`src/rtl/legv8_ctrl_pkg.sv`:
```
// Shared types and encodings for the LEGv8 multi-cycle control path.
package legv8_ctrl_pkg;

  typedef enum logic [3:0] {
    ST_IDLE, ST_FETCH, ST_DECODE, ST_MEM_ADDR, ST_MEM_RD, ST_MEM_WB,
    ST_MEM_WR, ST_R_EXEC, ST_R_WB, ST_CBZ_EX, ST_B_EX, ST_HALT
  } state_t;

  localparam logic [10:0] OPC_LDUR = 11'b11111000010;
  localparam logic [10:0] OPC_STUR = 11'b11111000000;
  localparam logic [10:0] OPC_ADD  = 11'b10001011000;
  localparam logic [10:0] OPC_SUB  = 11'b11001011000;
  localparam logic [10:0] OPC_AND  = 11'b10001010000;
  localparam logic [10:0] OPC_ORR  = 11'b10101010000;
  localparam logic [7:0]  OPC_CBZ8 = 8'b10110100;
  localparam logic [5:0]  OPC_B6   = 6'b000101;

  localparam logic [1:0] ALUOP_ADD   = 2'b00;
  localparam logic [1:0] ALUOP_PASSB = 2'b01;
  localparam logic [1:0] ALUOP_RTYPE = 2'b10;

  localparam logic [1:0] SRCB_REG  = 2'b00;
  localparam logic [1:0] SRCB_FOUR = 2'b01;
  localparam logic [1:0] SRCB_IMM  = 2'b10;
  localparam logic [1:0] SRCB_IMM2 = 2'b11;

endpackage

```
`src/rtl/legv8_opc_class.sv`:
```
// Opcode classifier: maps IR[31:21] onto the instruction classes the FSM branches on.
module legv8_opc_class
  import legv8_ctrl_pkg::*;
(
  input  logic [10:0] opcode,
  output logic        is_ld,
  output logic        is_st,
  output logic        is_r,
  output logic        is_cbz,
  output logic        is_b,
  output logic        is_bad
);

  assign is_ld  = (opcode == OPC_LDUR);
  assign is_st  = (opcode == OPC_STUR);
  assign is_r   = (opcode == OPC_ADD) || (opcode == OPC_SUB) ||
                  (opcode == OPC_AND) || (opcode == OPC_ORR);
  assign is_cbz = (opcode[10:3] == OPC_CBZ8);
  assign is_b   = (opcode[10:5] == OPC_B6);
  assign is_bad = ~(is_ld | is_st | is_r | is_cbz | is_b);

endmodule

```
`src/rtl/legv8_mc_control.sv`:
```
// Multi-cycle LEGv8 main control FSM: state register plus a combinational
// output decode, so an async reset clears every strobe without a clock edge.
module legv8_mc_control
  import legv8_ctrl_pkg::*;
#(
  parameter int OPC_W        = 11,
  parameter bit ILLEGAL_HALT = 1'b0
) (
  input  logic             clk,
  input  logic             rst,
  input  logic [OPC_W-1:0] opcode,
  input  logic             zero,
  input  logic             mem_ready,
  output logic             PCWrite,
  output logic             PCWriteCond,
  output logic             IorD,
  output logic             MemRead,
  output logic             MemWrite,
  output logic             IRWrite,
  output logic             MemtoReg,
  output logic             RegWrite,
  output logic             Reg2Loc,
  output logic             ALUSrcA,
  output logic [1:0]       ALUSrcB,
  output logic [1:0]       ALUOp,
  output logic             PCSource,
  output logic             retire,
  output logic             illegal
);

  state_t state_q, state_d;
  logic   is_st_q;
  logic   c_ld, c_st, c_r, c_cbz, c_b, c_bad;

  // The zero flag gates the PC load in the datapath, not here.
  wire unused_zero = zero;

  legv8_opc_class u_cls (
    .opcode (opcode[10:0]),
    .is_ld  (c_ld),
    .is_st  (c_st),
    .is_r   (c_r),
    .is_cbz (c_cbz),
    .is_b   (c_b),
    .is_bad (c_bad)
  );

  always_ff @(posedge clk or posedge rst) begin
    if (rst) begin
      state_q <= ST_IDLE;
      is_st_q <= 1'b0;
    end else begin
      state_q <= state_d;
      if (state_q == ST_DECODE) is_st_q <= c_st;
    end
  end

  always_comb begin
    state_d     = state_q;
    PCWrite     = 1'b0;
    PCWriteCond = 1'b0;
    IorD        = 1'b0;
    MemRead     = 1'b0;
    MemWrite    = 1'b0;
    IRWrite     = 1'b0;
    MemtoReg    = 1'b0;
    RegWrite    = 1'b0;
    Reg2Loc     = 1'b0;
    ALUSrcA     = 1'b0;
    ALUSrcB     = SRCB_REG;
    ALUOp       = ALUOP_ADD;
    PCSource    = 1'b0;
    retire      = 1'b0;
    illegal     = 1'b0;
    case (state_q)
      ST_IDLE: state_d = ST_FETCH;
      ST_FETCH: begin
        MemRead = 1'b1;
        ALUSrcB = SRCB_FOUR;
        IRWrite = mem_ready;
        PCWrite = mem_ready;
        if (mem_ready) state_d = ST_DECODE;
      end
      ST_DECODE: begin
        ALUSrcB = SRCB_IMM2;
        Reg2Loc = c_st | c_cbz;
        illegal = c_bad;
        if (c_ld || c_st)  state_d = ST_MEM_ADDR;
        else if (c_r)      state_d = ST_R_EXEC;
        else if (c_cbz)    state_d = ST_CBZ_EX;
        else if (c_b)      state_d = ST_B_EX;
        else               state_d = ILLEGAL_HALT ? ST_HALT : ST_FETCH;
      end
      ST_MEM_ADDR: begin
        ALUSrcA = 1'b1;
        ALUSrcB = SRCB_IMM;
        state_d = is_st_q ? ST_MEM_WR : ST_MEM_RD;
      end
      ST_MEM_RD: begin
        MemRead = 1'b1;
        IorD    = 1'b1;
        if (mem_ready) state_d = ST_MEM_WB;
      end
      ST_MEM_WB: begin
        RegWrite = 1'b1;
        MemtoReg = 1'b1;
        retire   = 1'b1;
        state_d  = ST_FETCH;
      end
      ST_MEM_WR: begin
        MemWrite = 1'b1;
        IorD     = 1'b1;
        Reg2Loc  = 1'b1;
        retire   = mem_ready;
        if (mem_ready) state_d = ST_FETCH;
      end
      ST_R_EXEC: begin
        ALUSrcA = 1'b1;
        ALUOp   = ALUOP_RTYPE;
        state_d = ST_R_WB;
      end
      ST_R_WB: begin
        RegWrite = 1'b1;
        retire   = 1'b1;
        state_d  = ST_FETCH;
      end
      ST_CBZ_EX: begin
        ALUSrcA     = 1'b1;
        ALUOp       = ALUOP_PASSB;
        Reg2Loc     = 1'b1;
        PCWriteCond = 1'b1;
        PCSource    = 1'b1;
        retire      = 1'b1;
        state_d     = ST_FETCH;
      end
      ST_B_EX: begin
        PCWrite  = 1'b1;
        PCSource = 1'b1;
        retire   = 1'b1;
        state_d  = ST_FETCH;
      end
      ST_HALT: state_d = ST_HALT;
      default: state_d = ST_IDLE;
    endcase
  end

endmodule
```
`config.mk`:
```
export PLATFORM = ihp-sg13g2
export DESIGN_NAME = legv8_mc_control
export DESIGN_NICKNAME = d
export VERILOG_FILES = /design/src/rtl/legv8_ctrl_pkg.sv /design/src/rtl/legv8_opc_class.sv /design/src/rtl/legv8_mc_control.sv
export SDC_FILE = /design/constraint.sdc
export NUM_CORES = 1
export LEC_CHECK = 0
export BUFFER_PORTS_ARGS = -buffer_cell sg13g2_buf_2
export CORE_AREA = 18 18 81 84
export CTS_BUF_LIST = sg13g2_buf_8
export CTS_CLUSTER_DIAMETER = 120
export DETAILED_ROUTE_END_ITERATION = 10
export DIE_AREA = 0 0 99 102
export REMOVE_ABC_BUFFERS = 1
export SYNTH_ARGS = -nofsm -noshare
export SYNTH_HDL_FRONTEND = slang
export SYNTH_HIERARCHICAL = 1
export SYNTH_SLANG_ARGS = --single-unit
```
`constraint.sdc`:
```
create_clock -name clk -period 2.2 [get_ports clk]
set_input_delay 0.44 -clock clk [delete_from_list [all_inputs] [get_ports clk]]
set_output_delay 0.44 -clock clk [all_outputs]
set_load 0.01 [all_outputs]
```
==> impl_metrics.csv, run 1 <==
group,metric,value,unit
power,swShare,36.8,%
yosys,yosys.cell_types.count,32,
clock_network,clockRootBuffer,"buf_8",
power,p_total,661,uW
sta,rsz0062_at_grt,"false",
drt,drt_pre_antenna_iters,4,
critical_path,reg2regPathDepth,5,
floorplanning,fp-row-count,17,
sta,worstMarginPinSlew,0.167,ns
clock_network,clk_path_buf_depth,2,
critical_path,crit_type,"in -> out",
critical_path,crit_slowest_cell,"nand4_1",
place,placedInstanceArea,1400,um2
sta,relSlewSlack,93.3,%
critical_path,regToRegSetupSlack,1.18,ns
floorplanning,initial_utilization,29.3,%
sta,hold_viol,0,
critical_path,path_cells,"buf_2, inv_4, nor4_2, nand4_1, nor2_1, nor3_1, nor3_1, or2_1, buf_2",
yosys,synth_area,1170,um2
sta,fin_crit_sh,87.0,%
min_path,hp-start,"is_st_q",
power,powerDensity,446,nW/um2
clock_network,numCtsBuffers,3,
clock_network,cts_hold_buffers,0,
clock_network,clkTransAtPathRegs,0.02,ns
cells_and_area,drive_gt1_share,30.6,%
power,pwr-share-clk,20.2,%
drt,wirelength,2.71,mm
sta,period_minus_slack,1.91,ns
clock_network,postCtsSetupRepairBufs,0,
job,cap_violations,0,
sta,drv_slew,0,
drt,via_per_inst,5.44,
drt,wl_per_cell,20.2,um
global_route,track_usage,3.84,%
min_path,min_to,"is_st_q",
floorplanning,ios,32,
drt,drc,0,
place,dp_hpwl,2.31,mm
sta,fin_tns_setup,0,ns
yosys,ys.flop_type,"dfrbpq_1",
clock_network,cts_tree,"built",
power,p_leak,163,nW
critical_path,critical_path_required,1.76,ns
drt,antenna_left,0,
power,seqPwrFrac,28.0,%
power,pwr-share-comb,51.8,%
global_route,grt_pass1_vias,736,
global_route,grt_pass1_wl,4.41,mm
clock_network,h-tree-depth,1,
place,gp_congestion,0.554,
global_route,grt_max_degree,9,
sta,fmax,522,MHz
cells_and_area,diodes,0,
min_path,worstHoldPathType,"reg -> reg",
cells_and_area,fillCellCount,279,
yosys,synth-seq-cells,5,
yosys,postSynthAreaPerCell,11.7,um2
cells_and_area,area_growth,26.1,%
sta,finalSetupViolations,0,
power,p_switching,243,uW
cells_and_area,finalInstanceArea,1480,um2
clock_network,post_cts_resized,0,
cells_and_area,nets,150,
sta,drv_fanout,0,
floorplanning,die_height,102,um
yosys,synth_cells,100,
global_route,grt_overflow_total,0,
min_path,hold_depth,1,
critical_path,critPathMaxFanout,4,
floorplanning,die_x,99,um
global_route,antenna_found_initial,0,
floorplanning,tap_cells,0,
power,irDropWorstVdd,4.65,mV
clock_network,clk_latency,0.12,ns
floorplanning,core,4010,um2
clock_network,cts_sinks,5,
critical_path,slowest_delay,0.21,ns
critical_path,cp-end-kind,"output port",
floorplanning,dieArea,10100,um2
place,portBuffers,30,
drt,drt_iter0_drc,31,
yosys,ys_seq_area_share,20.9,%
critical_path,worst_ep_arrival_time,1.47,ns
critical_path,start_kind,"input pin",
critical_path,reg2reg_to,"state_q[1]",
critical_path,r2r-start,"state_q[0]",
yosys,synth_warnings,4,
run_status,status,"complete, no violations",
drt,vias,729,
power,p_int,417,uW
sta,fin_worst_skew,0.000801,ns
cell type report:
| class | instances | area [um2] | area share [%] |
|---|---|---|---|
| Clock buffer | 3 | 70.8 | 4.78 |
| Clock inverter | 1 | 5.44 | 0.368 |
| Inverter | 6 | 38.1 | 2.57 |
| Multi-Input combinational cell | 84 | 813 | 54.9 |
| Sequential cell | 5 | 245 | 16.5 |
| Timing Repair Buffer | 35 | 308 | 20.8 |
power groups by stage:
stage               Clock [mW]  Sequential, mW  Combinational, mW
floorplan                    0           0.203              0.188
global placement             0           0.184              0.338
detailed placement           0           0.185              0.343
CTS                      0.133           0.185              0.347
global route             0.141           0.188              0.384
finish                   0.133           0.185              0.342
kinds of logic after synthesis:
group | after synthesis | share of synthesized area (%)
buffers and inverters | 11 | 9.89
xor gates and xnor gates | 1 | 1.24
and+or+nand+nor | 61 | 48.1
AOI/OAI and AO/OA | 20 | 16.7
muxes | 2 | 3.25
DFF | 5 | 20.9
metal layers:
| layer | wire length, um | track usage [%] | vias up |
|---|---|---|---|
| Metal3 | 1130 | 5.80 | 4 |
| Metal4 | 12 | 0 | 0 |
| Metal2 | 1570 | 9.97 | 316 |
| Metal5 | 0 | 0 | - |
| Metal1 | - | - | 409 |
flip-flops by register name, summed over array words and instances, names as in the netlist:
signal and cells:
state_q 4, is_st_q 1
worst max-delay path by stage:
stage / start / endpoint / slack, ns
after floorplan: opcode[6] / Reg2Loc / 0.59
after global placement: opcode[6] / Reg2Loc / 0.35
after detailed placement: opcode[6] / Reg2Loc / 0.31
after CTS: opcode[6] / Reg2Loc / 0.31
after global routing: opcode[6] / Reg2Loc / 0.16
final: opcode[6] / Reg2Loc / 0.29
critical path: cells and delay by family:
family        cells  cell delay (ns)
buf+inv           3             0.17
simple gates      6             0.85
placed cells by master, fill, tap and decap left out:
cell type and n:
a221oi_1 1, a21o_1 1, nor2b_1 5, nand4_1 1, nand3b_1 2, buf_8 3, nor3_2 1, nor2_1 14
and3_1 1, buf_1 5, nor2b_2 1, or2_1 2, nor3_1 5, mux2_2 1, xnor2_1 1, buf_2 30
nor2_2 2, dfrbpq_1 5, and2_1 8, and4_2 1, inv_4 1, nor4_2 1, a21oi_1 6, nand2_1 9
mux2_1 1, a22oi_1 3, nor4_1 1, inv_1 6, nand2b_1 6, or3_1 1, o21ai_1 9
through the flow:
step,util [%],cells,hold WS [ns],setup WS (ns)
after floorplan,-,95,0.318,0.587
after global placement,35.0,130,0.334,0.346
after detailed placement,35.0,130,0.335,0.311
after CTS,36.9,134,0.340,0.312
after global routing,36.9,134,0.358,0.163
final,36.9,134,0.343,0.286
synthesized netlist by cell type, types with 2 or more instances:
| master | n | share of area [%] |
|---|---|---|
| nand2_1 | 9 | 5.6 |
| nor2_1 | 14 | 8.7 |
| nor2b_1 | 5 | 3.9 |
| o21ai_1 | 9 | 7.0 |
| buf_8 | 2 | 4.0 |
| a21oi_1 | 6 | 4.6 |
| inv_1 | 5 | 2.3 |
| nor2_2 | 2 | 1.9 |
| a22oi_1 | 3 | 2.8 |
| and2_1 | 8 | 6.2 |
| nor3_1 | 5 | 3.9 |
| nand3b_1 | 2 | 2.2 |
| nand2b_1 | 6 | 4.6 |
| dfrbpq_1 | 5 | 21 |
| or2_1 | 2 | 1.5 |
No activity file was read; power rests on OpenSTA's default activity.
==> run 2, diff against run 1 <==
Settings changed: SYNTH_HIERARCHICAL 1 to unset.
==> impl_metrics.csv, run 2 <==
group,metric,value,unit
critical_path,worst_ep_arrival_time,1.17,ns
yosys,synth_top_area_share,21.6,%
power,p_total,750,uW
critical_path,crit_slowest_cell,"nor4_2",
yosys,synth_warnings,1,
yosys,synth_area_leaders,"dfrbpq_1 (22%), nor2_1 (14%), a21oi_1 (5.6%), o21ai_1 (5.6%), nand2b_1 (4.8%)",
place,portBuffers,30,
global_route,antenna_found_initial,0,
yosys,synth_common_cells,"nor2_1 (22), inv_1 (8), a21oi_1 (7), o21ai_1 (7)",
sta,fin_worst_skew,0.000187,ns
sta,fmax,620,MHz
cells_and_area,largest_register_ffs,4,
sta,fin_crit_sh,73.3,%
yosys,ys_seq_area_share,21.6,%
critical_path,crit_top_cell,"buf_2",
yosys,ys.flop_type,"dfrbpq_1",
drt,wl_metal4,59,um
yosys,postSynthAreaPerCell,11.6,um2
floorplanning,core,4010,um2
yosys,synth.most_common_cell,"nor2_1",
clock_network,clk_path_buf_depth,2,
cells_and_area,fillCellCount,279,
clock_network,clk_latency,0.12,ns
cells_and_area,final_cells,131,
critical_path,start_kind,"input pin",
place,post-place-ws,0.583,ns
min_path,worstHoldPathType,"reg -> reg",
global_route,track_usage,4.35,%
drt,dr_wl_metal3,1.37,mm
sta,drv_slew,0,
critical_path,path_cells,"buf_2, inv_1, nor4_2, nor2b_1, a21oi_1, o21ai_1, buf_2",
place,dp_hpwl,2.49,mm
floorplanning,tap_cells,0,
drt,drc,0,
power,powerDensity,524,nW/um2
sta,holdWs,0.298,ns
critical_path,critPathMaxFanout,4,
cells_and_area,reg_top3,"state_q (4), is_st_q (1)",
yosys,yosysTopAreaCell,"dfrbpq_1",
place,gp_congestion,0.570,
floorplanning,initial_utilization,28.2,%
floorplanning,ios,32,
global_route,grt_max_degree,9,
cells_and_area,drive_gt1_share,28.2,%
place,numPlacedInstances,127,
drt,vias,771,
sta,setup_slack,0.588,ns
clock_network,h-tree-depth,1,
job,cap_violations,0,
drt,wl_per_cell,22.5,um
sta,rsz0062_at_grt,"false",
yosys,synth_area,1130,um2
cells_and_area,diodes,0,
cells_and_area,final_common_cell,"buf_2",
cells_and_area,area_growth,26.4,%
critical_path,critical_path_required,1.76,ns
critical_path,cp-end-kind,"output port",
sta,finalSetupViolations,0,
floorplanning,dieArea,10100,um2
drt,wirelength,2.95,mm
clock_network,clockRootBuffer,"buf_8",
cells_and_area,top_register,"state_q",
sta,hold_viol,0,
sta,drv_fanout,0,
clock_network,cts_hold_buffers,0,
drt,antenna_left,0,
sta,period_minus_slack,1.61,ns
floorplanning,die_x,99,um
global_route,grt_pass1_vias,776,
global_route,grt_overflow_total,0,
global_route,grt_pass1_wl,4.88,mm
clock_network,postCtsSetupRepairBufs,0,
yosys,yosys.cell_types.count,26,
clock_network,cts_sinks,5,
floorplanning,fp-row-count,17,
run_status,status,"complete, no violations",
drt,via_per_inst,5.89,
clock_network,clkTransAtPathRegs,0.02,ns
sta,worstMarginPinSlew,0.198,ns
clock_network,numCtsBuffers,3,
cells_and_area,final_cell_mix,"buf_2 (30), nor2_1 (22), inv_1 (9)",
power,p_leak,165,nW
drt,drt-metal2-wl,1.52,mm
floorplanning,die_height,102,um
drt,drt_pre_antenna_iters,4,
power,irDropWorstVdd,2.17,mV
sta,relSlewSlack,92.1,%
sta,fin_tns_setup,0,ns
clock_network,cts_tree,"built",
drt,drt_iter0_drc,31,
critical_path,crit_type,"in -> out",
yosys,synth-seq-cells,5,
cells_and_area,nets,147,
clock_network,post_cts_resized,0,
yosys,synth_cells,98,
critical_path,slowest_delay,0.18,ns
run 2: cell types whose count changed after synthesis, sizes merged, moves of 2 or more:
| cell | previous run | this run |
|---|---|---|
| nor2 | 16 | 23 |
| and2 | 8 | 3 |
| nor3 | 6 | 2 |
| inv | 6 | 9 |
| nand2 | 9 | 6 |
| a21o | 1 | 3 |
| a221oi | 1 | 3 |
| nand3 | 0 | 2 |
| nand3b | 2 | 0 |
| o21ai | 9 | 7 |
| or2 | 2 | 0 |
run 2: cells by family after synthesis:
group	share of synthesized area, %
compound gates	20.3
simple gates	42.8
flops	21.6
buf+inv	12.0
mux	3.21
run 2: final cells by class:
type / count / area, um2 / share of cell area [%]
flip-flops and latches: 5 / 245 / 17.1
multi-input cells: 78 / 751 / 52.5
inverters: 9 / 50.8 / 3.55
clock inverters: 1 / 5.44 / 0.380
clock buffers: 3 / 70.8 / 4.94
repair buffers: 35 / 308 / 21.5
run 2: critical path: cells and delay by family:
family	cells	cell delay [ns]
buffers and inverters	3	0.19
and+or+nand+nor	2	0.36
AOI/OAI and AO/OA	2	0.19
run 2: metal layers:
metal	share of wire, %	track usage [%]	up-vias
Metal1	-	-	400
Metal2	51	11.0	355
Metal3	47	6.80	16
Metal4	2.0	0	0
Metal5	0	0	-
run 2: path summary, 6_finish.rpt:
| kind | startpoint | endpoint | slack, ns | cells past startpoint |
|---|---|---|---|---|
| min reg2reg | is_st_q | is_st_q | 0.30 | 2 |
| min | is_st_q | is_st_q | 0.30 | 2 |
| min in group asynchronous | rst | state_q[1] | 0.62 | 2 |
| max in group asynchronous | rst | state_q[0] | 1.56 | 2 |
| max reg2reg | state_q[0] | state_q[1] | 1.09 | 5 |
| max | opcode[6] | Reg2Loc | 0.59 | 7 |
run 2: report_power, final:
group | total (mW) | switching (mW) | internal [mW]
clock network | 0.132 | 0.0305 | 0.101
registers | 0.210 | 0.0304 | 0.180
logic | 0.408 | 0.233 | 0.175
total | 0.750 | 0.294 | 0.456
run 2: per-stage QoR:
step / instance area [um2] / util [%]
after floorplan: 1050 / -
final: 1430 / 35.7
after detailed placement: 1360 / 33.8
after CTS: 1430 / 35.7
after global routing: 1430 / 35.7
after global placement: 1360 / 33.8
==> run 3, diff against run 2 <==
Clock period 2.2 ns to 1.4 ns, I/O delays scaled along.
==> impl_metrics.csv, run 3 (synthesis results as in run 2) <==
group,metric,value,unit
power,p_leak,162,nW
sta,fin_crit_sh,90.5,%
clock_network,h-tree-depth,1,
drt,drc,0,
min_path,hp-start,"is_st_q",
clock_network,cts_sinks,5,
sta,fin_worst_skew,0.000227,ns
cells_and_area,largest_register_ffs,4,
clock_network,clkTransAtPathRegs,0.02,ns
sta,period_minus_slack,1.27,ns
global_route,grt_pass1_vias,763,
drt,wl_per_cell,21.7,um
sta,drv_slew,0,
floorplanning,die_height,102,um
critical_path,crit_type,"reg -> out",
place,dp_hpwl,2.42,mm
floorplanning,die_x,99,um
sta,relSlewSlack,91.9,%
sta,rsz0062_at_grt,"false",
min_path,min_to,"is_st_q",
global_route,grt_pass1_wl,4.53,mm
cells_and_area,drive_gt1_share,28.2,%
drt,wirelength,2.85,mm
cells_and_area,top_register,"state_q",
cells_and_area,reg_top3,"state_q (4), is_st_q (1)",
clock_network,post_cts_resized,0,
run_status,status,"complete, no violations",
sta,fin_tns_setup,0,ns
critical_path,reg2regPathDepth,6,
global_route,grt_overflow_total,0,
cells_and_area,nets,147,
floorplanning,dieArea,10100,um2
sta,worstMarginPinSlew,0.202,ns
min_path,hold_depth,2,
sta,finalSetupViolations,0,
critical_path,r2r-start,"state_q[0]",
drt,vias,732,
drt,antenna_left,0,
cells_and_area,final_common_cell,"buf_2",
global_route,track_usage,4.05,%
critical_path,regToRegSetupSlack,0.30,ns
place,portBuffers,30,
clock_network,numCtsBuffers,3,
sta,fmax,790,MHz
power,pwr-share-clk,17.6,%
critical_path,critical_path_required,1.12,ns
sta,setup_slack,0.133,ns
cells_and_area,final_cells,131,
drt,drt_pre_antenna_iters,4,
global_route,grt_max_degree,9,
clock_network,cts_hold_buffers,0,
clock_network,clk_path_buf_depth,2,
drt,drt_iter0_drc,22,
critical_path,reg2reg_to,"state_q[1]",
floorplanning,ios,32,
floorplanning,initial_utilization,28.2,%
clock_network,clk_latency,0.12,ns
cells_and_area,final_cell_mix,"buf_2 (30), nor2_1 (22), inv_1 (9)",
critical_path,start_kind,"flop",
power,p_switching,458,uW
critical_path,cp-end-kind,"output port",
clock_network,cts_tree,"built",
power,swShare,39.1,%
floorplanning,fp-row-count,17,
power,seqPwrFrac,29.2,%
place,gp_congestion,0.567,
global_route,antenna_found_initial,0,
place,numPlacedInstances,127,
job,cap_violations,0,
sta,drv_fanout,0,
power,irDropWorstVdd,2.73,mV
clock_network,clockRootBuffer,"buf_8",
power,p_int,712,uW
floorplanning,tap_cells,0,
cells_and_area,diodes,0,
clock_network,postCtsSetupRepairBufs,0,
critical_path,critPathMaxFanout,7,
power,pwr-share-comb,53.2,%
drt,via_per_inst,5.59,
sta,hold_viol,0,
power,powerDensity,818,nW/um2
floorplanning,core,4010,um2
place,post-place-ws,0.177,ns
min_path,worstHoldPathType,"reg -> reg",
cells_and_area,area_growth,26.4,%
critical_path,worst_ep_arrival_time,0.99,ns
power,p_total,1.17,mW
run 3: cell counts in the layout (fill, tap and decap cells not counted):
Identical to the previous run, type by type.
run 3: metrics by stage:
stage               instance area, um2  hold WS, ns  utilization, %
floorplan                         1050        0.277               -
global placement                  1360        0.297            33.8
detailed placement                1360        0.293            33.8
CTS                               1430        0.299            35.7
global route                      1430        0.323            35.7
finish                            1430        0.297            35.7
run 3: cell type report:
type                       count  area, um2
clock inverter                 1       5.44
fill                         296       2580
inverter                       9       50.8
multi-input combinational     78        751
timing repair buffer          35        308
sequential                     5        245
clock buffer                   3       70.8
run 3: worst max-delay path: stages, from the launching register on:
cell and delay, ns:
dfrbpq_1 0.22, buf_1 0.17, nand2_1 0.15, nor2_1 0.12, nor2_1 0.05, o21ai_1 0.04
buf_2 0.10
run 3: power groups by stage:
stage          Clock (mW)  Sequential (mW)  Combinational [mW]
2_1_floorplan           0            0.347               0.362
3_3_place_gp            0            0.340               0.618
3_5_place_dp            0            0.344               0.628
4_1_cts             0.209            0.343               0.629
5_1_grt             0.220            0.353               0.698
6_report            0.206            0.342               0.623
run 3: how the worst max path moves through the flow:
| stage | slack (ns) | start | to |
|---|---|---|---|
| finish | 0.13 | state_q[1] | Reg2Loc |
| global route | 0.02 | state_q[3] | Reg2Loc |
| CTS | 0.13 | state_q[3] | Reg2Loc |
| detailed placement | 0.18 | opcode[3] | illegal |
| global placement | 0.16 | opcode[6] | Reg2Loc |
| floorplan | 0.26 | state_q[3] | Reg2Loc |
run 3: routing by layer:
| layer | vias to the layer above | track usage, % | wire (um) |
|---|---|---|---|
| Metal1 | 401 | - | - |
| Metal2 | 318 | 10.2 | 1460 |
| Metal3 | 13 | 6.32 | 1330 |
| Metal4 | 0 | 0 | 51 |
| Metal5 | - | 0 | 0 |
